$ cat src/rtl/tpu_axi_pkg.sv
// Shared encodings for the TPU AXI write path: burst/response codes, the
// burst-controller state enum, and a byte-lane log2 helper.
package tpu_axi_pkg;

    typedef enum logic [1:0] {
        BURST_FIXED = 2'd0,
        BURST_INCR  = 2'd1,
        BURST_WRAP  = 2'd2,
        BURST_RSVD  = 2'd3
    } burst_e;

    typedef enum logic [1:0] {
        RESP_OKAY   = 2'd0,
        RESP_EXOKAY = 2'd1,
        RESP_SLVERR = 2'd2,
        RESP_DECERR = 2'd3
    } resp_e;

    typedef enum logic [1:0] {
        ST_IDLE = 2'd0,
        ST_DATA = 2'd1,
        ST_RESP = 2'd2
    } state_e;

    function automatic int lane_log2(input int lanes);
        int r;
        r = 0;
        for (int i = 0; i < 30; i++) begin
            if ((32'sd1 <<< i) < lanes) begin
                r = i + 1;
            end
        end
        return r;
    endfunction

endpackage

$ cat src/rtl/axi_wr_burst_ctrl_if.sv
// Signal bundle between the AXI write front end, axi_wr_burst_ctrl, the SRAM
// write port and the B channel.
interface axi_wr_burst_ctrl_if #(
    parameter int AWADDR_WIDTH = 11,
    parameter int AWID_WIDTH   = 8,
    parameter int WDATA_WIDTH  = 32,
    parameter int WSTRB_WIDTH  = 4
);
    import tpu_axi_pkg::*;

    localparam int SRAM_AW = AWADDR_WIDTH - lane_log2(WSTRB_WIDTH);

    logic                    burst_start;
    logic [AWID_WIDTH-1:0]   burst_id;
    logic [AWADDR_WIDTH-1:0] burst_addr;
    logic [1:0]              burst_type;
    logic [2:0]              burst_size;
    logic [7:0]              burst_len;
    logic                    beat_vld;
    logic [WDATA_WIDTH-1:0]  beat_data;
    logic [WSTRB_WIDTH-1:0]  beat_strb;
    logic                    beat_last;
    logic                    ctrl_busy;
    logic                    beat_done;
    logic                    sram_we;
    logic [SRAM_AW-1:0]      sram_addr;
    logic [WDATA_WIDTH-1:0]  sram_wdata;
    logic [WSTRB_WIDTH-1:0]  sram_wstrb;
    logic [AWID_WIDTH-1:0]   BID;
    logic [1:0]              BRESP;
    logic                    BVALID;
    logic                    BREADY;

    modport master (
        output burst_start, burst_id, burst_addr, burst_type, burst_size, burst_len,
        output beat_vld, beat_data, beat_strb, beat_last, BREADY,
        input  ctrl_busy, beat_done, sram_we, sram_addr, sram_wdata, sram_wstrb,
        input  BID, BRESP, BVALID
    );

    modport slave (
        input  burst_start, burst_id, burst_addr, burst_type, burst_size, burst_len,
        input  beat_vld, beat_data, beat_strb, beat_last, BREADY,
        output ctrl_busy, beat_done, sram_we, sram_addr, sram_wdata, sram_wstrb,
        output BID, BRESP, BVALID
    );

endinterface

$ cat src/rtl/axi_wr_burst_ctrl_addr_gen.sv
// axi_burst_addr_gen: combinational next beat address for FIXED/INCR/WRAP.
// The WRAP path (and its len input) exists only when AXI_WR_WRAP_EN is defined.
module axi_burst_addr_gen
    import tpu_axi_pkg::*;
#(
    parameter int AWADDR_WIDTH = 11
) (
    input  logic [AWADDR_WIDTH-1:0] addr,
    input  logic [1:0]              btype,
    input  logic [2:0]              size,
`ifdef AXI_WR_WRAP_EN
    input  logic [7:0]              len,
`endif
    output logic [AWADDR_WIDTH-1:0] next_addr
);
    localparam logic [AWADDR_WIDTH-1:0] ONE = {{(AWADDR_WIDTH-1){1'b0}}, 1'b1};

    logic [AWADDR_WIDTH-1:0] incr_s;
`ifdef AXI_WR_WRAP_EN
    logic [AWADDR_WIDTH-1:0] mask_s;
    logic [AWADDR_WIDTH-1:0] wrap_s;
`endif

    // Next address per burst type; the wrap window is (len+1) beats, aligned down.
    always_comb begin
        incr_s = addr + (ONE << size);
`ifdef AXI_WR_WRAP_EN
        mask_s = ((AWADDR_WIDTH'(len) + ONE) << size) - ONE;
        wrap_s = (addr & ~mask_s) | (incr_s & mask_s);
`endif
        case (btype)
            BURST_FIXED: next_addr = addr;
            BURST_INCR:  next_addr = incr_s;
`ifdef AXI_WR_WRAP_EN
            BURST_WRAP:  next_addr = wrap_s;
`endif
            default:     next_addr = addr;
        endcase
    end

endmodule

$ cat src/rtl/axi_wr_burst_ctrl.sv
// AXI write burst sequencer: per-beat SRAM addressing, WLAST framing check, B response.
// Build option AXI_WR_WRAP_EN enables WRAP bursts; without it WRAP is drained with SLVERR.
module axi_wr_burst_ctrl
    import tpu_axi_pkg::*;
#(
    parameter int AWADDR_WIDTH = 11,
    parameter int AWID_WIDTH   = 8,
    parameter int WDATA_WIDTH  = 32,
    parameter int WSTRB_WIDTH  = 4
) (
    input logic               clk,
    input logic               rst,
    axi_wr_burst_ctrl_if.slave bus
);
    localparam int LANE_LOG2 = lane_log2(WSTRB_WIDTH);
    localparam int SRAM_AW   = AWADDR_WIDTH - LANE_LOG2;

    state_e                  state_q, state_d;
    logic [AWID_WIDTH-1:0]   id_q, id_d;
    logic [AWADDR_WIDTH-1:0] addr_q, addr_d;
    logic [1:0]              type_q, type_d;
    logic [2:0]              size_q, size_d;
    logic [7:0]              len_q, len_d;
    logic [7:0]              cnt_q, cnt_d;
    logic                    attr_err_q, attr_err_d;
    logic                    err_q, err_d;
    logic                    busy_q, busy_d;
    logic                    done_q, done_d;
    logic                    we_q, we_d;
    logic [SRAM_AW-1:0]      saddr_q, saddr_d;
    logic [WDATA_WIDTH-1:0]  wdata_q, wdata_d;
    logic [WSTRB_WIDTH-1:0]  wstrb_q, wstrb_d;
    logic [AWID_WIDTH-1:0]   bid_q, bid_d;
    logic [1:0]              bresp_q, bresp_d;
    logic                    bvalid_q, bvalid_d;

    logic [AWADDR_WIDTH-1:0] next_addr_s;
    logic                    wrap_bad_s;
    logic                    attr_bad_s;
    logic                    last_beat_s;
    logic                    frame_err_s;

    axi_burst_addr_gen #(.AWADDR_WIDTH(AWADDR_WIDTH)) u_addr_gen (
        .addr      (addr_q),
        .btype     (type_q),
        .size      (size_q),
`ifdef AXI_WR_WRAP_EN
        .len       (len_q),
`endif
        .next_addr (next_addr_s)
    );

    // Legality of the attributes presented with burst_start.
    always_comb begin
`ifdef AXI_WR_WRAP_EN
        wrap_bad_s = (bus.burst_type == BURST_WRAP) &&
                     !(bus.burst_len inside {8'd1, 8'd3, 8'd7, 8'd15});
`else
        wrap_bad_s = (bus.burst_type == BURST_WRAP);
`endif
        attr_bad_s = (bus.burst_type == BURST_RSVD) ||
                     (bus.burst_size > 3'(LANE_LOG2)) || wrap_bad_s;
    end

    // Next-state, counter, error flags and output register values.
    always_comb begin
        state_d    = state_q;
        id_d       = id_q;
        addr_d     = addr_q;
        type_d     = type_q;
        size_d     = size_q;
        len_d      = len_q;
        cnt_d      = cnt_q;
        attr_err_d = attr_err_q;
        err_d      = err_q;
        busy_d     = busy_q;
        done_d     = 1'b0;
        we_d       = 1'b0;
        saddr_d    = saddr_q;
        wdata_d    = wdata_q;
        wstrb_d    = wstrb_q;
        bid_d      = bid_q;
        bresp_d    = bresp_q;
        bvalid_d   = bvalid_q;
        last_beat_s = (cnt_q == len_q);
        frame_err_s = (bus.beat_last != last_beat_s);

        case (state_q)
            ST_IDLE: begin
                if (bus.burst_start) begin
                    id_d       = bus.burst_id;
                    addr_d     = bus.burst_addr;
                    type_d     = bus.burst_type;
                    size_d     = bus.burst_size;
                    len_d      = bus.burst_len;
                    cnt_d      = 8'd0;
                    attr_err_d = attr_bad_s;
                    err_d      = attr_bad_s;
                    busy_d     = 1'b1;
                    state_d    = ST_DATA;
                end else begin
                    busy_d     = 1'b0;
                end
            end
            ST_DATA: begin
                if (bus.beat_vld) begin
                    done_d = 1'b1;
                    addr_d = next_addr_s;
                    cnt_d  = cnt_q + 8'd1;
                    err_d  = err_q | frame_err_s;
                    // Framing errors only affect the response; bad attributes also block writes.
                    if (!attr_err_q) begin
                        we_d    = 1'b1;
                        saddr_d = addr_q[AWADDR_WIDTH-1:LANE_LOG2];
                        wdata_d = bus.beat_data;
                        wstrb_d = bus.beat_strb;
                    end else begin
                        we_d    = 1'b0;
                    end
                    if (last_beat_s) begin
                        state_d  = ST_RESP;
                        bvalid_d = 1'b1;
                        bid_d    = id_q;
                        bresp_d  = (err_q || frame_err_s) ? RESP_SLVERR : RESP_OKAY;
                    end else begin
                        state_d  = ST_DATA;
                    end
                end else begin
                    state_d = ST_DATA;
                end
            end
            ST_RESP: begin
                if (bvalid_q && bus.BREADY) begin
                    bvalid_d = 1'b0;
                    busy_d   = 1'b0;
                    state_d  = ST_IDLE;
                end else begin
                    state_d  = ST_RESP;
                end
            end
            default: begin
                state_d  = ST_IDLE;
                busy_d   = 1'b0;
                bvalid_d = 1'b0;
            end
        endcase
    end

    // State and output registers; async reset drops any in-flight burst.
    always_ff @(posedge clk or posedge rst) begin
        if (rst) begin
            state_q    <= ST_IDLE;
            id_q       <= '0;
            addr_q     <= '0;
            type_q     <= 2'd0;
            size_q     <= 3'd0;
            len_q      <= 8'd0;
            cnt_q      <= 8'd0;
            attr_err_q <= 1'b0;
            err_q      <= 1'b0;
            busy_q     <= 1'b0;
            done_q     <= 1'b0;
            we_q       <= 1'b0;
            saddr_q    <= '0;
            wdata_q    <= '0;
            wstrb_q    <= '0;
            bid_q      <= '0;
            bresp_q    <= 2'd0;
            bvalid_q   <= 1'b0;
        end else begin
            state_q    <= state_d;
            id_q       <= id_d;
            addr_q     <= addr_d;
            type_q     <= type_d;
            size_q     <= size_d;
            len_q      <= len_d;
            cnt_q      <= cnt_d;
            attr_err_q <= attr_err_d;
            err_q      <= err_d;
            busy_q     <= busy_d;
            done_q     <= done_d;
            we_q       <= we_d;
            saddr_q    <= saddr_d;
            wdata_q    <= wdata_d;
            wstrb_q    <= wstrb_d;
            bid_q      <= bid_d;
            bresp_q    <= bresp_d;
            bvalid_q   <= bvalid_d;
        end
    end

    assign bus.ctrl_busy  = busy_q;
    assign bus.beat_done  = done_q;
    assign bus.sram_we    = we_q;
    assign bus.sram_addr  = saddr_q;
    assign bus.sram_wdata = wdata_q;
    assign bus.sram_wstrb = wstrb_q;
    assign bus.BID        = bid_q;
    assign bus.BRESP      = bresp_q;
    assign bus.BVALID     = bvalid_q;

endmodule

$ cat src/flat_wrapper.sv
// flat-port wrapper written by rule: the top's interface ports become plain ports
module axi_wr_burst_ctrl_flat import tpu_axi_pkg::*;
#(
    parameter int AWADDR_WIDTH = 11,
    parameter int AWID_WIDTH   = 8,
    parameter int WDATA_WIDTH  = 32,
    parameter int WSTRB_WIDTH  = 4
)
  (clk, rst, bus_burst_start, bus_burst_id, bus_burst_addr, bus_burst_type, bus_burst_size, bus_burst_len, bus_beat_vld, bus_beat_data, bus_beat_strb, bus_beat_last, bus_BREADY, bus_ctrl_busy, bus_beat_done, bus_sram_we, bus_sram_addr, bus_sram_wdata, bus_sram_wstrb, bus_BID, bus_BRESP, bus_BVALID);
  axi_wr_burst_ctrl_if #(.AWADDR_WIDTH(AWADDR_WIDTH), .AWID_WIDTH(AWID_WIDTH), .WDATA_WIDTH(WDATA_WIDTH), .WSTRB_WIDTH(WSTRB_WIDTH)) bus_i ();
  input logic clk;
  input logic rst;
  input wire logic [$bits(bus_i.burst_start)-1:0] bus_burst_start;
  input wire logic [$bits(bus_i.burst_id)-1:0] bus_burst_id;
  input wire logic [$bits(bus_i.burst_addr)-1:0] bus_burst_addr;
  input wire logic [$bits(bus_i.burst_type)-1:0] bus_burst_type;
  input wire logic [$bits(bus_i.burst_size)-1:0] bus_burst_size;
  input wire logic [$bits(bus_i.burst_len)-1:0] bus_burst_len;
  input wire logic [$bits(bus_i.beat_vld)-1:0] bus_beat_vld;
  input wire logic [$bits(bus_i.beat_data)-1:0] bus_beat_data;
  input wire logic [$bits(bus_i.beat_strb)-1:0] bus_beat_strb;
  input wire logic [$bits(bus_i.beat_last)-1:0] bus_beat_last;
  input wire logic [$bits(bus_i.BREADY)-1:0] bus_BREADY;
  output wire logic [$bits(bus_i.ctrl_busy)-1:0] bus_ctrl_busy;
  output wire logic [$bits(bus_i.beat_done)-1:0] bus_beat_done;
  output wire logic [$bits(bus_i.sram_we)-1:0] bus_sram_we;
  output wire logic [$bits(bus_i.sram_addr)-1:0] bus_sram_addr;
  output wire logic [$bits(bus_i.sram_wdata)-1:0] bus_sram_wdata;
  output wire logic [$bits(bus_i.sram_wstrb)-1:0] bus_sram_wstrb;
  output wire logic [$bits(bus_i.BID)-1:0] bus_BID;
  output wire logic [$bits(bus_i.BRESP)-1:0] bus_BRESP;
  output wire logic [$bits(bus_i.BVALID)-1:0] bus_BVALID;
  assign bus_i.burst_start = bus_burst_start;
  assign bus_i.burst_id = bus_burst_id;
  assign bus_i.burst_addr = bus_burst_addr;
  assign bus_i.burst_type = bus_burst_type;
  assign bus_i.burst_size = bus_burst_size;
  assign bus_i.burst_len = bus_burst_len;
  assign bus_i.beat_vld = bus_beat_vld;
  assign bus_i.beat_data = bus_beat_data;
  assign bus_i.beat_strb = bus_beat_strb;
  assign bus_i.beat_last = bus_beat_last;
  assign bus_i.BREADY = bus_BREADY;
  assign bus_ctrl_busy = bus_i.ctrl_busy;
  assign bus_beat_done = bus_i.beat_done;
  assign bus_sram_we = bus_i.sram_we;
  assign bus_sram_addr = bus_i.sram_addr;
  assign bus_sram_wdata = bus_i.sram_wdata;
  assign bus_sram_wstrb = bus_i.sram_wstrb;
  assign bus_BID = bus_i.BID;
  assign bus_BRESP = bus_i.BRESP;
  assign bus_BVALID = bus_i.BVALID;
  axi_wr_burst_ctrl #(.AWADDR_WIDTH(AWADDR_WIDTH), .AWID_WIDTH(AWID_WIDTH), .WDATA_WIDTH(WDATA_WIDTH), .WSTRB_WIDTH(WSTRB_WIDTH)) u_core (.clk(clk), .rst(rst), .bus(bus_i));
endmodule
$ cat config.mk
export PLATFORM = asap7
export DESIGN_NAME = axi_wr_burst_ctrl_flat
export DESIGN_NICKNAME = d
export VERILOG_FILES = /design/src/rtl/tpu_axi_pkg.sv /design/src/rtl/axi_wr_burst_ctrl_if.sv /design/src/rtl/axi_wr_burst_ctrl_addr_gen.sv /design/src/rtl/axi_wr_burst_ctrl.sv /design/src/flat_wrapper.sv
export SDC_FILE = /design/constraint.sdc
export NUM_CORES = 1
export LEC_CHECK = 0
export BUFFER_PORTS_ARGS = -buffer_cell BUFx2_ASAP7_75t_R
export CAP_MARGIN = 10
export CORE_MARGIN = 3
export CORE_UTILIZATION = 59
export CORNER = TC
export CTS_CLUSTER_DIAMETER = 8
export CTS_CLUSTER_SIZE = 24
export DETAILED_ROUTE_END_ITERATION = 10
export PLACE_DENSITY = 0.9
export SYNTH_ARGS = -nofsm -noshare
export SYNTH_HDL_FRONTEND = slang
export SYNTH_SLANG_ARGS = --single-unit
$ cat constraint.sdc
# times in ps, capacitances in fF
create_clock -name clk -period 650 [get_ports clk]
set_input_delay 130 -clock clk [delete_from_list [all_inputs] [get_ports clk]]
set_output_delay 130 -clock clk [all_outputs]
set_load 3 [all_outputs]
== Yosys cells after proc, flatten, opt, wreduce, memory -nomap -nowiden ==
Index checks and enable logic that the tools add are counted.

* Register bits: 103
* Latch bits: 0
* Memory bits (writable): 0
* Memory bits (read-only): 0
* Input port bits: 74
* Output and inout bits: 59
* Logic and storage cells: 78
* Memories: 0

* Add/subtract/negate cells: 2
* $mul: 0
* Div/mod/pow operators: 0
* $lt $le $gt $ge: 1
* Equality and inequality tests: 12
* Shift operators: 1
* Muxes and demuxes: 27
* Bitwise logic cells: 4
* Reductions and logical operators: 13

{| class="wikitable"
|+ Operator list
! operator !! number
|-
| 11-bit two-way mux || 3
|-
| 11-bit one-hot mux with 2 select lines || 1
|-
| 8-bit two-way mux || 2
|-
| 8-bit one-hot mux with 2 select lines || 1
|-
| 11-bit adder || 1
|-
| 1-bit two-way mux || 11
|-
| 1-bit by 3-bit left shift with 11-bit output (first input constant) || 1
|-
| 2-bit two-way mux || 5
|-
| 3-bit AND reduction || 3
|-
| 8-bit by 1-bit adder with 8-bit output (second input constant) || 1
|-
| 8-bit == test || 1
|-
| 4-bit AND reduction || 2
|-
| 2-bit == test (second input constant) || 3
|-
| 2-bit != test (second input constant) || 3
|-
| 1-bit one-hot mux with 3 select lines || 2
|-
| 2-bit one-hot mux with 3 select lines || 1
|-
| 2-bit by 1-bit == test with 1-bit output (second input constant) || 2
|-
| 2-bit by 1-bit != test with 1-bit output (second input constant) || 2
|-
| 2-bit AND reduction || 2
|-
| 3-bit by 2-bit > comparator with 1-bit output (second input constant) || 1
|-
| 1-bit logical OR || 3
|-
| 1-bit inverter || 3
|-
| 2-bit logical NOT || 1
|-
| 1-bit one-hot mux with 2 select lines || 1
|-
| 4 further kinds || 4
|}

== Depth between registers and ports, before layout ==
Gate-level depths: netlist of run 1.

* Word-level depth: 5
* Depth in mapped cells: 12

== Modules after synthesis ==
Synthesis of run 1 repeated with hierarchy kept, for this count alone.

* Cells, all modules: 556
* Area, all modules: 79.184 sq um

{| class="wikitable"
|+ By module, submodules not included
! module !! times used !! cells an instance !! area an instance (sq um) !! sequential area each (sq um)
|-
| axi_wr_burst_ctrl || 1 || 461 || 69.270 || 38.666
|-
| axi_burst_addr_gen || 1 || 95 || 9.914 || 0.000
|}

== Worst setup path before layout of run 1 ==
No wires, ideal clock.

* Kind: reg2reg
* Start: register u_core.size_q[2]
* End: register u_core.addr_q[6]
* Data arrival time: 376.7 ps
* Path slack: 251.1 ps
* Stages on the path, launching flop included: 12
* Path buffers: 1
* Clock period less this slack: 398.9 ps
* Path through: DFFASRHQNx1 -> BUFx4f -> INVx3 -> OR3x1 -> OR2x2 -> FAx1 -> OA211x2 -> AO32x1 -> OA211x2 -> AND4x2 -> OR5x1 -> AND4x1

* Word-level cells in the longest chain between the ends: 5

{| class="wikitable"
|+ RTL lines
! element !! line !! source
|-
| start, declared || axi_wr_burst_ctrl.sv:22 || <nowiki>logic [2:0] size_q, size_d;</nowiki>
|-
| start signal, assigned || axi_wr_burst_ctrl.sv:175 || <nowiki>size_q <= size_d;</nowiki>
|-
| 1-bit by 3-bit left shift with 11-bit output || axi_wr_burst_ctrl_addr_gen.sv:26 || <nowiki>incr_s = addr + (ONE << size);</nowiki>
|-
| 11-bit adder || axi_wr_burst_ctrl_addr_gen.sv:26 ||
|-
| 11-bit two-way mux || axi_wr_burst_ctrl_addr_gen.sv:31 || <nowiki>case (btype)</nowiki>
|-
| 11-bit two-way mux || axi_wr_burst_ctrl.sv:106 || <nowiki>if (bus.beat_vld) begin</nowiki>
|-
| 11-bit one-hot mux with 2 select lines || axi_wr_burst_ctrl.sv:88 || <nowiki>case (state_q)</nowiki>
|-
| end signal, assigned || axi_wr_burst_ctrl.sv:173 || <nowiki>addr_q <= addr_d;</nowiki>
|-
| end, declared || axi_wr_burst_ctrl.sv:20 || <nowiki>logic [AWADDR_WIDTH-1:0] addr_q, addr_d;</nowiki>
|}

No other way between the ends. The select of a mux whose other input is x is not followed.
A chain may end at the register's enable or synchronous reset.

== Worst setup path after layout of run 1 ==
* Start: register u_core.size_q[0]
* End: register u_core.addr_q[6]

The elaborated chain is that of the path after synthesis.

==> results of run 1 <==
[metrics by stage]
stage	setup WS (ps)	area, sq um	util [%]
3_3_place_gp	206	89.3	73.6
4_1_cts	187	91.0	75.0
2_1_floorplan	249	79.2	-
5_1_grt	168	91.0	75.0
6_report	183	91.0	75.0
3_5_place_dp	189	89.3	73.6
[state kept, by name, indices dropped and copies added, names as in the netlist, 2 cells and up]
register,count
u_core.addr_q,11
u_core.bus.BID,8
u_core.bus.sram_addr,9
u_core.bus.sram_wdata,32
u_core.bus.sram_wstrb,4
u_core.cnt_q,8
u_core.id_q,8
u_core.len_q,8
u_core.size_q,3
u_core.state_q,2
u_core.type_q,2
[synthesized netlist by cell type, types with 2 or more instances]
cell type / instances
INVx1_ASAP7_75t_R: 75
OR4x1_ASAP7_75t_R: 4
XNOR2x2_ASAP7_75t_R: 13
AND4x1_ASAP7_75t_R: 3
AND3x1_ASAP7_75t_R: 13
OR3x1_ASAP7_75t_R: 13
AOI211x1_ASAP7_75t_R: 3
XOR2x2_ASAP7_75t_R: 5
AND2x2_ASAP7_75t_R: 8
NOR2x1_ASAP7_75t_R: 5
AO21x1_ASAP7_75t_R: 19
OR2x2_ASAP7_75t_R: 49
AND5x1_ASAP7_75t_R: 2
INVx3_ASAP7_75t_R: 2
DFFASRHQNx1_ASAP7_75t_R: 102
AOI22x1_ASAP7_75t_R: 3
BUFx3_ASAP7_75t_R: 5
NAND2x1_ASAP7_75t_R: 45
BUFx2_ASAP7_75t_R: 19
OAI21x1_ASAP7_75t_R: 8
OA21x2_ASAP7_75t_R: 80
INVx2_ASAP7_75t_R: 2
OA211x2_ASAP7_75t_R: 10
AOI21x1_ASAP7_75t_R: 7
[power by group through the flow]
| stage | registers (mW) | clock network [mW] | logic [mW] |
|---|---|---|---|
| after global placement | 0.364 | 0 | 0.444 |
| after CTS | 0.360 | 0.101 | 0.455 |
| final | 0.360 | 0.100 | 0.453 |
| after global routing | 0.365 | 0.107 | 0.475 |
| after detailed placement | 0.366 | 0 | 0.453 |
| after floorplan | 0.348 | 0 | 0.378 |
[final cells by class]
cell class,count,area share (%)
clock buffer,14,1.63
clock inverter,2,0.208
inverter,80,4.05
multi-input combinational,298,33.3
sequential,102,42.5
tap,80,2.56
tie,103,4.95
timing repair buffer,134,10.8
[metal layers]
layer  global-route usage [%]  vias to the layer above  wire length [um]
M1                          -                     1959                 -
M2                       15.1                     2855               595
M3                       12.5                      392               761
M4                       3.72                       81               264
M5                       2.92                        0               107
M6                          0                        0                 0
M7                          0                        -                 0
[worst max-delay path: stages, from the launching register on]
cell,delay (ps)
DFFASRHQNx1_ASAP7_75t_R,97
INVx1_ASAP7_75t_R,42
OR3x1_ASAP7_75t_R,43
OR2x2_ASAP7_75t_R,28
FAx1_ASAP7_75t_R,39
OA211x2_ASAP7_75t_R,40
AO32x1_ASAP7_75t_R,29
OA211x2_ASAP7_75t_R,36
AND4x2_ASAP7_75t_R,40
OR5x1_ASAP7_75t_R,24
AND4x1_ASAP7_75t_R,30
[worst paths after layout]
kind	slack, ps	start	to	cells past startpoint
setup / recovery	183	u_core.size_q[0]$_DFFE_PP0P_	u_core.addr_q[6]$_DFFE_PP0P_	10
hold / removal	57	u_core.bus.BRESP[1]$_DFFE_PP0P_	u_core.bus.BRESP[1]$_DFFE_PP0P_	1
setup reg to reg	183	u_core.size_q[0]$_DFFE_PP0P_	u_core.addr_q[6]$_DFFE_PP0P_	10
hold reg to reg	57	u_core.bus.BRESP[1]$_DFFE_PP0P_	u_core.bus.BRESP[1]$_DFFE_PP0P_	1
max in group asynchronous	398	rst	u_core.bus.sram_wdata[2]$_DFFE_PP0P_	3
min in group asynchronous	105	rst	u_core.bus.BID[0]$_DFFE_PP0P_	2
[cell families (layout without fill, tap and decap cells)]
family	Yosys count	count (layout)	share of synthesized area (%)
simple gates	146	146	17.5
compound gates	133	133	18.8
buf+inv	106	230	7.68
flops	102	102	51.7
xor+xnor	18	18	3.86
other cells	2	103	0.117
fa+ha+maj	1	1	0.273
==> metrics.txt, run 1 <==
# TYPE chip_impl_metric gauge
chip_impl_info{name="status",value="complete, no violations"} 1
chip_impl_metric{name="post_synthesis_instance_area",unit="sq um"} 74.8
chip_impl_info{name="final_cell_mix",value="BUFx2_ASAP7_75t_R (134), DFFASRHQNx1_ASAP7_75t_R (102), TIEHIx1_ASAP7_75t_R (102)"} 1
chip_impl_metric{name="power.share.clock",unit="%"} 11.0
chip_impl_metric{name="cts-buffers-inserted",unit=""} 9
chip_impl_metric{name="finalWirelength",unit="mm"} 1.73
chip_impl_info{name="ctsRootBufferMaster",value="BUFx4_ASAP7_75t_R"} 1
chip_impl_metric{name="timing_hold_violations_final",unit=""} 0
chip_impl_metric{name="power.density",unit="nW/um^2"} 10000
chip_impl_metric{name="fill_cells",unit=""} 618
chip_impl_metric{name="timing.final.setup_violations",unit=""} 0
chip_impl_metric{name="register_area",unit="sq um"} 38.7
chip_impl_info{name="worst_setup_path_start_kind",value="flip-flop"} 1
chip_impl_info{name="setup_repair_after_global_routing_missed_its_margin",value="false"} 1
chip_impl_metric{name="io_buffers",unit=""} 131
chip_impl_metric{name="htree_levels",unit=""} 3
chip_impl_metric{name="clock_sinks",unit=""} 102
chip_impl_metric{name="count_of_nets_left_with_antenna_violations_after_detail_routing",unit=""} 0
chip_impl_metric{name="netSwitchingFraction",unit="%"} 37.4
chip_impl_metric{name="dieArea",unit="sq um"} 298
chip_impl_metric{name="distinct_cells_synth",unit=""} 37
chip_impl_metric{name="internal-power",unit="mW"} 0.572
chip_impl_metric{name="routed_via_density",unit=""} 6.50
chip_impl_metric{name="core_area",unit="sq um"} 121
chip_impl_metric{name="power.net_switching",unit="mW"} 0.341
chip_impl_metric{name="floorplan.initialDensity",unit="%"} 61.7
chip_impl_info{name="synth_top_flop_cell",value="DFFASRHQNx1_ASAP7_75t_R"} 1
chip_impl_info{name="tritoncts",value="done"} 1
chip_impl_metric{name="fin_skew",unit="ps"} 4.66
chip_impl_metric{name="timing.critical_path.required",unit="ps"} 698
chip_impl_metric{name="drtIter0Drc",unit=""} 194
chip_impl_metric{name="holdBufCountCts",unit=""} 0
chip_impl_info{name="layout.cells.most_common",value="BUFx2_ASAP7_75t_R"} 1
chip_impl_metric{name="fmax",unit="MHz"} 2140
chip_impl_info{name="worstSetupPathType",value="reg2reg"} 1
chip_impl_metric{name="yosysTopAreaCellShare",unit="%"} 51.7
chip_impl_metric{name="place_inst",unit=""} 797
chip_impl_metric{name="crit_arrival",unit="ps"} 515
chip_impl_metric{name="fp-row-count",unit=""} 40
chip_impl_metric{name="grt_usage",unit="%"} 6.92
chip_impl_metric{name="multi_input_logic_area",unit="sq um"} 30.3
chip_impl_metric{name="total_power_consumption",unit="mW"} 0.913
chip_impl_metric{name="drt_drc_violations_left",unit=""} 0
chip_impl_metric{name="ys_ff_latch",unit=""} 102
chip_impl_metric{name="via_count",unit=""} 5287
chip_impl_metric{name="gp_congestion",unit=""} 0.565
chip_impl_metric{name="grt_start_max_net_pins",unit=""} 76
chip_impl_metric{name="yosysWarnings",unit=""} 1
chip_impl_metric{name="final_net_count",unit=""} 803
chip_impl_metric{name="io-pin-count",unit=""} 133
chip_impl_metric{name="cap_violations",unit=""} 0
chip_impl_metric{name="post_route_cells_drive_above_1_share",unit="%"} 44.1
chip_impl_metric{name="skew_pair_late_insertion_delay",unit="ps"} 66
chip_impl_metric{name="die_w",unit="um"} 17.3
chip_impl_metric{name="place.detailed.hpwl",unit="mm"} 1.38
chip_impl_metric{name="grt_overflow",unit=""} 0
chip_impl_metric{name="die_y",unit="um"} 17.3
chip_impl_metric{name="slew_at_the_pin_closest_to_its_max_slew_limit",unit="ps"} 233
chip_impl_metric{name="num_antenna_cells",unit=""} 0
chip_impl_metric{name="share_of_total_power_in_combinational_logic",unit="%"} 49.6
chip_impl_info{name="setup.worst_path.end_class",value="flip-flop"} 1
chip_impl_metric{name="final_slew_viol_count",unit=""} 0
chip_impl_metric{name="worst_setup_hold_path_clk_slew",unit="ps"} 28
chip_impl_metric{name="grt_first_pass_wirelength",unit="mm"} 2.66
chip_impl_metric{name="total_leakage_power",unit="nW"} 64.6
chip_impl_metric{name="drt_first_pass_iters",unit=""} 4
chip_impl_metric{name="power.ir.vdd_worst",unit="uV"} 5810
chip_impl_metric{name="instances_no_fill",unit=""} 813
chip_impl_metric{name="clock_path_buffers",unit=""} 2
chip_impl_metric{name="layout-area-overhead-vs-synth",unit="%"} 21.6
chip_impl_metric{name="final.min_clock_period",unit="ps"} 467
chip_impl_metric{name="first_global_vias",unit=""} 4897
chip_impl_metric{name="yosysSeqAreaShare",unit="%"} 51.7
chip_impl_metric{name="setup_total_negative_slack",unit="ps"} 0
chip_impl_metric{name="finalCritPeriodShare",unit="%"} 71.8
chip_impl_info{name="holdCritPathClass",value="reg2reg"} 1
chip_impl_metric{name="max-slew-margin-rel",unit="%"} 27.2
chip_impl_metric{name="synth_cells",unit=""} 508
chip_impl_metric{name="synth_area_per_cell",unit="sq um"} 0.147
chip_impl_metric{name="worst-path-max-fanout",unit=""} 11
chip_impl_metric{name="cts_setup_buffers",unit=""} 0
chip_impl_info{name="synth_top_cells_by_area",value="DFFASRHQNx1_ASAP7_75t_R (52%), OA21x2_ASAP7_75t_R (11%), OR2x2_ASAP7_75t_R (5.7%)"} 1
chip_impl_metric{name="drt-wirelength-per-cell",unit="um"} 2.13
chip_impl_metric{name="relative_contribution_of_sequential_cells_to_total_power",unit="%"} 39.4
chip_impl_metric{name="worst_hold_slack",unit="ps"} 57.3
chip_impl_metric{name="synthArstFlopShare",unit="%"} 100
chip_impl_metric{name="cts_resized",unit=""} 0
chip_impl_info{name="top_cell_type_by_total_area_after_synthesis",value="DFFASRHQNx1_ASAP7_75t_R"} 1
No activity file was read; power rests on OpenSTA's default activity.
==> run 2, diff against run 1 <==
Settings changed: CORE_UTILIZATION 59 to 50, PLACE_DENSITY 0.9 to 0.81.
Clock period 650 ps to 400 ps, I/O delays scaled along.
==> metrics.txt, run 2 (synthesized netlist as in run 1, its figures left out) <==
# TYPE chip_impl_metric gauge
chip_impl_metric{name="grt_util_m2",unit="%"} 12.7
chip_impl_metric{name="count_of_nets_left_with_antenna_violations_after_detail_routing",unit=""} 0
chip_impl_metric{name="cap_violations",unit=""} 0
chip_impl_metric{name="htree_levels",unit=""} 3
chip_impl_metric{name="drt_drc_violations_left",unit=""} 0
chip_impl_metric{name="clock_sinks",unit=""} 102
chip_impl_metric{name="io_buffers",unit=""} 131
chip_impl_info{name="ctsRootBufferMaster",value="BUFx4_ASAP7_75t_R"} 1
chip_impl_metric{name="timing_hold_violations_final",unit=""} 0
chip_impl_metric{name="instances_no_fill",unit=""} 835
chip_impl_info{name="layout.cells.most_common",value="BUFx2_ASAP7_75t_R"} 1
chip_impl_metric{name="die_y",unit="um"} 18.2
chip_impl_metric{name="finalWirelength",unit="mm"} 1.70
chip_impl_metric{name="slew_at_the_pin_closest_to_its_max_slew_limit",unit="ps"} 149
chip_impl_metric{name="place_inst",unit=""} 815
chip_impl_metric{name="cts-buffers-inserted",unit=""} 9
chip_impl_metric{name="die_w",unit="um"} 18.2
chip_impl_metric{name="power.ir.vdd_worst",unit="uV"} 3680
chip_impl_metric{name="crit_arrival",unit="ps"} 450
chip_impl_metric{name="worst-path-max-fanout",unit=""} 4
chip_impl_metric{name="power.density",unit="nW/um^2"} 16100
chip_impl_info{name="status",value="finished, violations left"} 1
chip_impl_metric{name="floorplan.initialDensity",unit="%"} 51.6
chip_impl_metric{name="grt_usage",unit="%"} 6.12
chip_impl_metric{name="final.min_clock_period",unit="ps"} 403
chip_impl_metric{name="clock_path_buffers",unit=""} 2
chip_impl_info{name="worst_setup_path_start_kind",value="flip-flop"} 1
chip_impl_metric{name="place.detailed.hpwl",unit="mm"} 1.38
chip_impl_metric{name="gp_congestion",unit=""} 0.560
chip_impl_metric{name="via_count",unit=""} 5174
chip_impl_metric{name="post_route_cells_drive_above_1_share",unit="%"} 45.1
chip_impl_info{name="setup_repair_after_global_routing_missed_its_margin",value="true"} 1
chip_impl_metric{name="finalCoreUtilization",unit="%"} 63.8
chip_impl_info{name="tritoncts",value="done"} 1
chip_impl_metric{name="grt_overflow",unit=""} 0
chip_impl_metric{name="total_power_consumption",unit="mW"} 1.49
chip_impl_metric{name="fin_skew",unit="ps"} 5.03
chip_impl_metric{name="num_antenna_cells",unit=""} 0
chip_impl_metric{name="final_net_count",unit=""} 819
chip_impl_metric{name="grt_start_max_net_pins",unit=""} 69
chip_impl_metric{name="core_area",unit="sq um"} 145
chip_impl_metric{name="fp-row-count",unit=""} 44
chip_impl_metric{name="layout-area-overhead-vs-synth",unit="%"} 23.7
chip_impl_metric{name="worst_hold_slack",unit="ps"} 28.1
chip_impl_metric{name="timing.critical_path.required",unit="ps"} 447
chip_impl_metric{name="global_route.usage.m3",unit="%"} 11.3
chip_impl_info{name="holdCritPathClass",value="in2async"} 1
chip_impl_metric{name="total_leakage_power",unit="nW"} 67.1
chip_impl_metric{name="final.setup.worst_slack",unit="ps"} -2.84
chip_impl_info{name="globalRoute.busiestLayer",value="M2"} 1
chip_impl_metric{name="dieArea",unit="sq um"} 332
chip_impl_metric{name="drtIter0Drc",unit=""} 118
chip_impl_metric{name="routed_via_density",unit=""} 6.20
chip_impl_metric{name="timing.final.setup_violations",unit=""} 1
chip_impl_info{name="failing_checks",value="negative setup slack"} 1
chip_impl_metric{name="drt-wirelength-per-cell",unit="um"} 2.04
chip_impl_metric{name="io-pin-count",unit=""} 133
chip_impl_metric{name="finalCritPeriodShare",unit="%"} 101
chip_impl_metric{name="global_route.usage.m4",unit="%"} 3.59
chip_impl_info{name="worstSetupPathType",value="reg2reg"} 1
chip_impl_info{name="final_cell_mix",value="BUFx2_ASAP7_75t_R (132), DFFASRHQNx1_ASAP7_75t_R (102), TIEHIx1_ASAP7_75t_R (102)"} 1
chip_impl_metric{name="final_slew_viol_count",unit=""} 0
chip_impl_metric{name="drt_first_pass_iters",unit=""} 4
chip_impl_metric{name="fmax",unit="MHz"} 2480
chip_impl_metric{name="first_global_vias",unit=""} 4861
chip_impl_metric{name="skew_pair_late_insertion_delay",unit="ps"} 66
chip_impl_metric{name="grt_first_pass_wirelength",unit="mm"} 2.57
chip_impl_info{name="setup.worst_path.end_class",value="flip-flop"} 1
chip_impl_metric{name="worst_setup_hold_path_clk_slew",unit="ps"} 29
chip_impl_metric{name="max-slew-margin-rel",unit="%"} 53.4
chip_impl_metric{name="largest_reg_flops",unit=""} 32
[run 2: changes by cell type in the layout (fill, tap and decap cells not counted), sizes merged]
cell / before / now
BUF: 148 / 161
INV: 82 / 83
[run 2: what timing repair did]
item                                    4_1_cts  5_1_grt
hold buffers                                  0        0
setup buffers                                 4        2
pin swaps                                     6        7
endpoints found under the setup margin        1        3
gates cloned                                  0        0
resized for setup                             0        2
[run 2: worst max-delay path, stage by stage, from the launching register on]
cell and delay [ps]:
DFFASRHQNx1_ASAP7_75t_R 79, INVx6_ASAP7_75t_R 12, OR3x1_ASAP7_75t_R 33, OR2x2_ASAP7_75t_R 27
FAx1_ASAP7_75t_R 40, OA211x2_ASAP7_75t_R 41, AO32x1_ASAP7_75t_R 28, OA211x2_ASAP7_75t_R 35
AND4x2_ASAP7_75t_R 39, OR5x1_ASAP7_75t_R 23, AND4x1_ASAP7_75t_R 29
[run 2: layout make-up]
type	count	area, sq um
fill	749	52.4
sequential	102	38.7
multi-input combinational	298	30.3
timing repair buffer	150	11.4
tie	103	4.51
inverter	80	3.69
tap	88	2.57
clock buffer	11	1.17
clock inverter	3	0.262
[run 2: routing by layer]
layer | wire length [um] | vias up
M1 | - | 1989
M4 | 254 | 69
M6 | 0 | 0
M5 | 100 | 0
M2 | 603 | 2753
M3 | 742 | 363
M7 | 0 | -
[run 2: report_power, final]
group          leakage [nW]  switching, mW  internal, mW
clock network          1.69         0.0924        0.0554
registers              18.4         0.0860         0.486
logic                  47.0          0.374         0.396
[run 2: worst paths after layout]
| check | from | to | slack (ps) | depth (start not counted) |
|---|---|---|---|---|
| min in group clk | bus_burst_len[7] | u_core.len_q[7]$_DFFE_PP0P_ | 32 | 2 |
| min reg2reg | u_core.attr_err_q$_DFFE_PP0P_ | u_core.attr_err_q$_DFFE_PP0P_ | 59 | 1 |
| min | rst | u_core.bus.sram_wdata[25]$_DFFE_PP0P_ | 28 | 2 |
| max reg2reg | u_core.size_q[1]$_DFFE_PP0P_ | u_core.addr_q[6]$_DFFE_PP0P_ | -3 | 10 |
| max in group asynchronous | rst | u_core.bus.BID[3]$_DFFE_PP0P_ | 253 | 3 |
| max | u_core.size_q[1]$_DFFE_PP0P_ | u_core.addr_q[6]$_DFFE_PP0P_ | -3 | 10 |
[run 2: metrics by stage]
step / setup TNS [ps] / area [sq um] / setup WS, ps
2_1_floorplan: 0 / 79.2 / 1.09
3_3_place_gp: 0 / 90.5 / 7.52
3_5_place_dp: -1.79 / 90.5 / -1.79
4_1_cts: -0.903 / 92.3 / -0.903
5_1_grt: -14.7 / 92.6 / -10.0
6_report: -2.84 / 92.6 / -2.84
==> run 3, diff against run 2 <==
Settings changed: SETUP_SLACK_MARGIN set to 15.0.
==> metrics.txt, run 3 (synthesized netlist as in run 1, its figures left out) <==
# TYPE chip_impl_metric gauge
chip_impl_metric{name="core_area",unit="sq um"} 145
chip_impl_metric{name="clock_sinks",unit=""} 102
chip_impl_metric{name="final.setup.worst_slack",unit="ps"} 4.45
chip_impl_metric{name="grt_usage",unit="%"} 6.17
chip_impl_metric{name="drtIter0Drc",unit=""} 147
chip_impl_metric{name="total_leakage_power",unit="nW"} 68.2
chip_impl_metric{name="place_inst",unit=""} 816
chip_impl_metric{name="grt_start_max_net_pins",unit=""} 53
chip_impl_metric{name="instances_no_fill",unit=""} 839
chip_impl_metric{name="netSwitchingFraction",unit="%"} 36.8
chip_impl_metric{name="fp-row-count",unit=""} 44
chip_impl_metric{name="final_design_area_excluding_fillers",unit="sq um"} 93.5
chip_impl_metric{name="power.ir.vdd_worst",unit="uV"} 3520
chip_impl_metric{name="first_global_vias",unit=""} 4860
chip_impl_metric{name="htree_levels",unit=""} 3
chip_impl_metric{name="power.density",unit="nW/um^2"} 16400
chip_impl_metric{name="power.net_switching",unit="mW"} 0.563
chip_impl_metric{name="holdBufCountCts",unit=""} 0
chip_impl_metric{name="register_area",unit="sq um"} 38.7
chip_impl_info{name="worst_setup_path_start_kind",value="flip-flop"} 1
chip_impl_metric{name="timing_hold_violations_final",unit=""} 0
chip_impl_metric{name="via_count",unit=""} 5287
chip_impl_metric{name="final_net_count",unit=""} 821
chip_impl_metric{name="drt_drc_violations_left",unit=""} 0
chip_impl_metric{name="internal-power",unit="mW"} 0.969
chip_impl_metric{name="gp_congestion",unit=""} 0.547
chip_impl_metric{name="die_w",unit="um"} 18.2
chip_impl_metric{name="place.detailed.hpwl",unit="mm"} 1.38
chip_impl_metric{name="routed_via_density",unit=""} 6.30
chip_impl_metric{name="finalCoreUtilization",unit="%"} 64.5
chip_impl_metric{name="count_of_nets_left_with_antenna_violations_after_detail_routing",unit=""} 0
chip_impl_metric{name="multi_input_logic_area",unit="sq um"} 30.5
chip_impl_metric{name="io_buffers",unit=""} 131
chip_impl_metric{name="pre_cts_ws",unit="ps"} -1.41
chip_impl_info{name="ctsRootBufferMaster",value="BUFx4_ASAP7_75t_R"} 1
chip_impl_metric{name="num_antenna_cells",unit=""} 0
chip_impl_metric{name="post_route_cells_drive_above_1_share",unit="%"} 45.5
chip_impl_info{name="setup_repair_after_global_routing_missed_its_margin",value="true"} 1
chip_impl_metric{name="worst_setup_hold_path_clk_slew",unit="ps"} 30
chip_impl_metric{name="cts-buffers-inserted",unit=""} 9
chip_impl_metric{name="finalWirelength",unit="mm"} 1.73
chip_impl_metric{name="skew_pair_late_insertion_delay",unit="ps"} 66
chip_impl_metric{name="share_of_total_power_in_combinational_logic",unit="%"} 50.9
chip_impl_metric{name="max-slew-margin-rel",unit="%"} 50.4
chip_impl_metric{name="drt_first_pass_iters",unit=""} 4
chip_impl_info{name="layout.cells.most_common",value="BUFx2_ASAP7_75t_R"} 1
chip_impl_metric{name="layout-area-overhead-vs-synth",unit="%"} 25.0
chip_impl_metric{name="die_y",unit="um"} 18.2
chip_impl_metric{name="power.share.clock",unit="%"} 11.7
chip_impl_metric{name="dieArea",unit="sq um"} 332
chip_impl_metric{name="slew_at_the_pin_closest_to_its_max_slew_limit",unit="ps"} 159
chip_impl_metric{name="floorplan.initialDensity",unit="%"} 51.6
chip_impl_metric{name="relative_contribution_of_sequential_cells_to_total_power",unit="%"} 37.4
chip_impl_metric{name="fmax",unit="MHz"} 2530
chip_impl_metric{name="io-pin-count",unit=""} 133
chip_impl_metric{name="final_slew_viol_count",unit=""} 0
chip_impl_metric{name="final.min_clock_period",unit="ps"} 396
chip_impl_metric{name="drt-wirelength-per-cell",unit="um"} 2.07
chip_impl_info{name="final_cell_mix",value="BUFx2_ASAP7_75t_R (131), DFFASRHQNx1_ASAP7_75t_R (102), TIEHIx1_ASAP7_75t_R (102)"} 1
chip_impl_info{name="holdCritPathClass",value="in2reg"} 1
chip_impl_metric{name="timing.critical_path.required",unit="ps"} 449
chip_impl_metric{name="cap_violations",unit=""} 0
chip_impl_metric{name="timing.final.setup_violations",unit=""} 0
chip_impl_metric{name="placement.cell_area",unit="sq um"} 90.7
chip_impl_info{name="worstSetupPathType",value="reg2reg"} 1
chip_impl_info{name="status",value="complete, no violations"} 1
chip_impl_metric{name="worst-path-max-fanout",unit=""} 4
chip_impl_metric{name="grt_overflow",unit=""} 0
chip_impl_metric{name="largest_reg_flops",unit=""} 32
chip_impl_metric{name="crit_arrival",unit="ps"} 445
chip_impl_metric{name="finalCritPeriodShare",unit="%"} 98.9
chip_impl_metric{name="grt_first_pass_wirelength",unit="mm"} 2.59
chip_impl_info{name="tritoncts",value="done"} 1
chip_impl_metric{name="fin_skew",unit="ps"} 5.55
chip_impl_metric{name="fill_cells",unit=""} 753
chip_impl_metric{name="clock_path_buffers",unit=""} 2
chip_impl_info{name="setup.worst_path.end_class",value="flip-flop"} 1
==> run 3: layer usage <==
metal  vias to the layer above  part of all wire, %  routed length, um  track usage, %
M1                        1995                    -                  -               -
M2                        2865                   37                635            13.5
M3                         359                   44                758            11.1
M4                          66                   14                249            3.38
M5                           2                  5.1                 88            2.39
M6                           0                    0                  0               0
M7                           -                    0                  0               0
==> run 3: repair_timing <==
action,CTS,global route
gates cloned,0,0
setup buffers,5,2
endpoints found under the setup margin,3,29
resized for setup,4,3
pin swaps,9,2
==> run 3: cell type report <==
type	instances	share of cell area, %
clock buffers	13	1.76
multi-input cells	298	32.6
clock inverters	3	0.312
inverters	80	3.99
repair buffers	152	12.5
flip-flops and latches	102	41.3
tie cells	103	4.82
well taps	88	2.74
==> run 3: critical path, cell delays in order, from the launching register on <==
cell	delay, ps
DFFASRHQNx1_ASAP7_75t_R	79
INVx6_ASAP7_75t_R	12
OR3x1_ASAP7_75t_R	33
OR2x2_ASAP7_75t_R	27
FAx1_ASAP7_75t_R	37
OA211x2_ASAP7_75t_R	38
AO32x1_ASAP7_75t_R	28
OA211x2_ASAP7_75t_R	35
AND4x2_ASAP7_75t_R	38
OR5x1_ASAP7_75t_R	21
AND4x1_ASAP7_75t_R	30
==> run 3: final timing paths <==
path                                            startpoint                                    end  slack [ps]  depth (start not counted)
setup / recovery              u_core.size_q[1]$_DFFE_PP0P_           u_core.addr_q[6]$_DFFE_PP0P_           4                         10
max in group asynchronous                              rst          u_core.bus.BID[2]$_DFFE_PP0P_         233                          3
min in group asynchronous                              rst  u_core.bus.sram_wdata[21]$_DFFE_PP0P_          40                          2
setup reg to reg              u_core.size_q[1]$_DFFE_PP0P_           u_core.addr_q[6]$_DFFE_PP0P_           4                         10
hold / removal                            bus_burst_len[2]            u_core.len_q[2]$_DFFE_PP0P_          30                          2
hold reg to reg            u_core.bus.BRESP[1]$_DFFE_PP0P_        u_core.bus.BRESP[1]$_DFFE_PP0P_          59                          1
==> run 3: per-stage QoR <==
| stage | setup TNS [ps] | total power, mW | hold WS [ps] |
|---|---|---|---|
| after floorplan | 0 | 1.18 | 56.1 |
| after global placement | 0 | 1.33 | 58.1 |
| after detailed placement | -1.41 | 1.35 | 60.2 |
| after CTS | 0 | 1.53 | 29.1 |
| after global routing | -5.36 | 1.59 | 24.9 |
| final | 0 | 1.53 | 30.5 |
==> run 3: power by group through the flow <==
stage                     clock [mW]  sequential (mW)  combinational, mW
final                          0.179            0.573              0.780
after global routing           0.191            0.580              0.818
after CTS                      0.182            0.574              0.778
after detailed placement           0            0.584              0.764
after global placement             0            0.580              0.752
after floorplan                    0            0.566              0.616
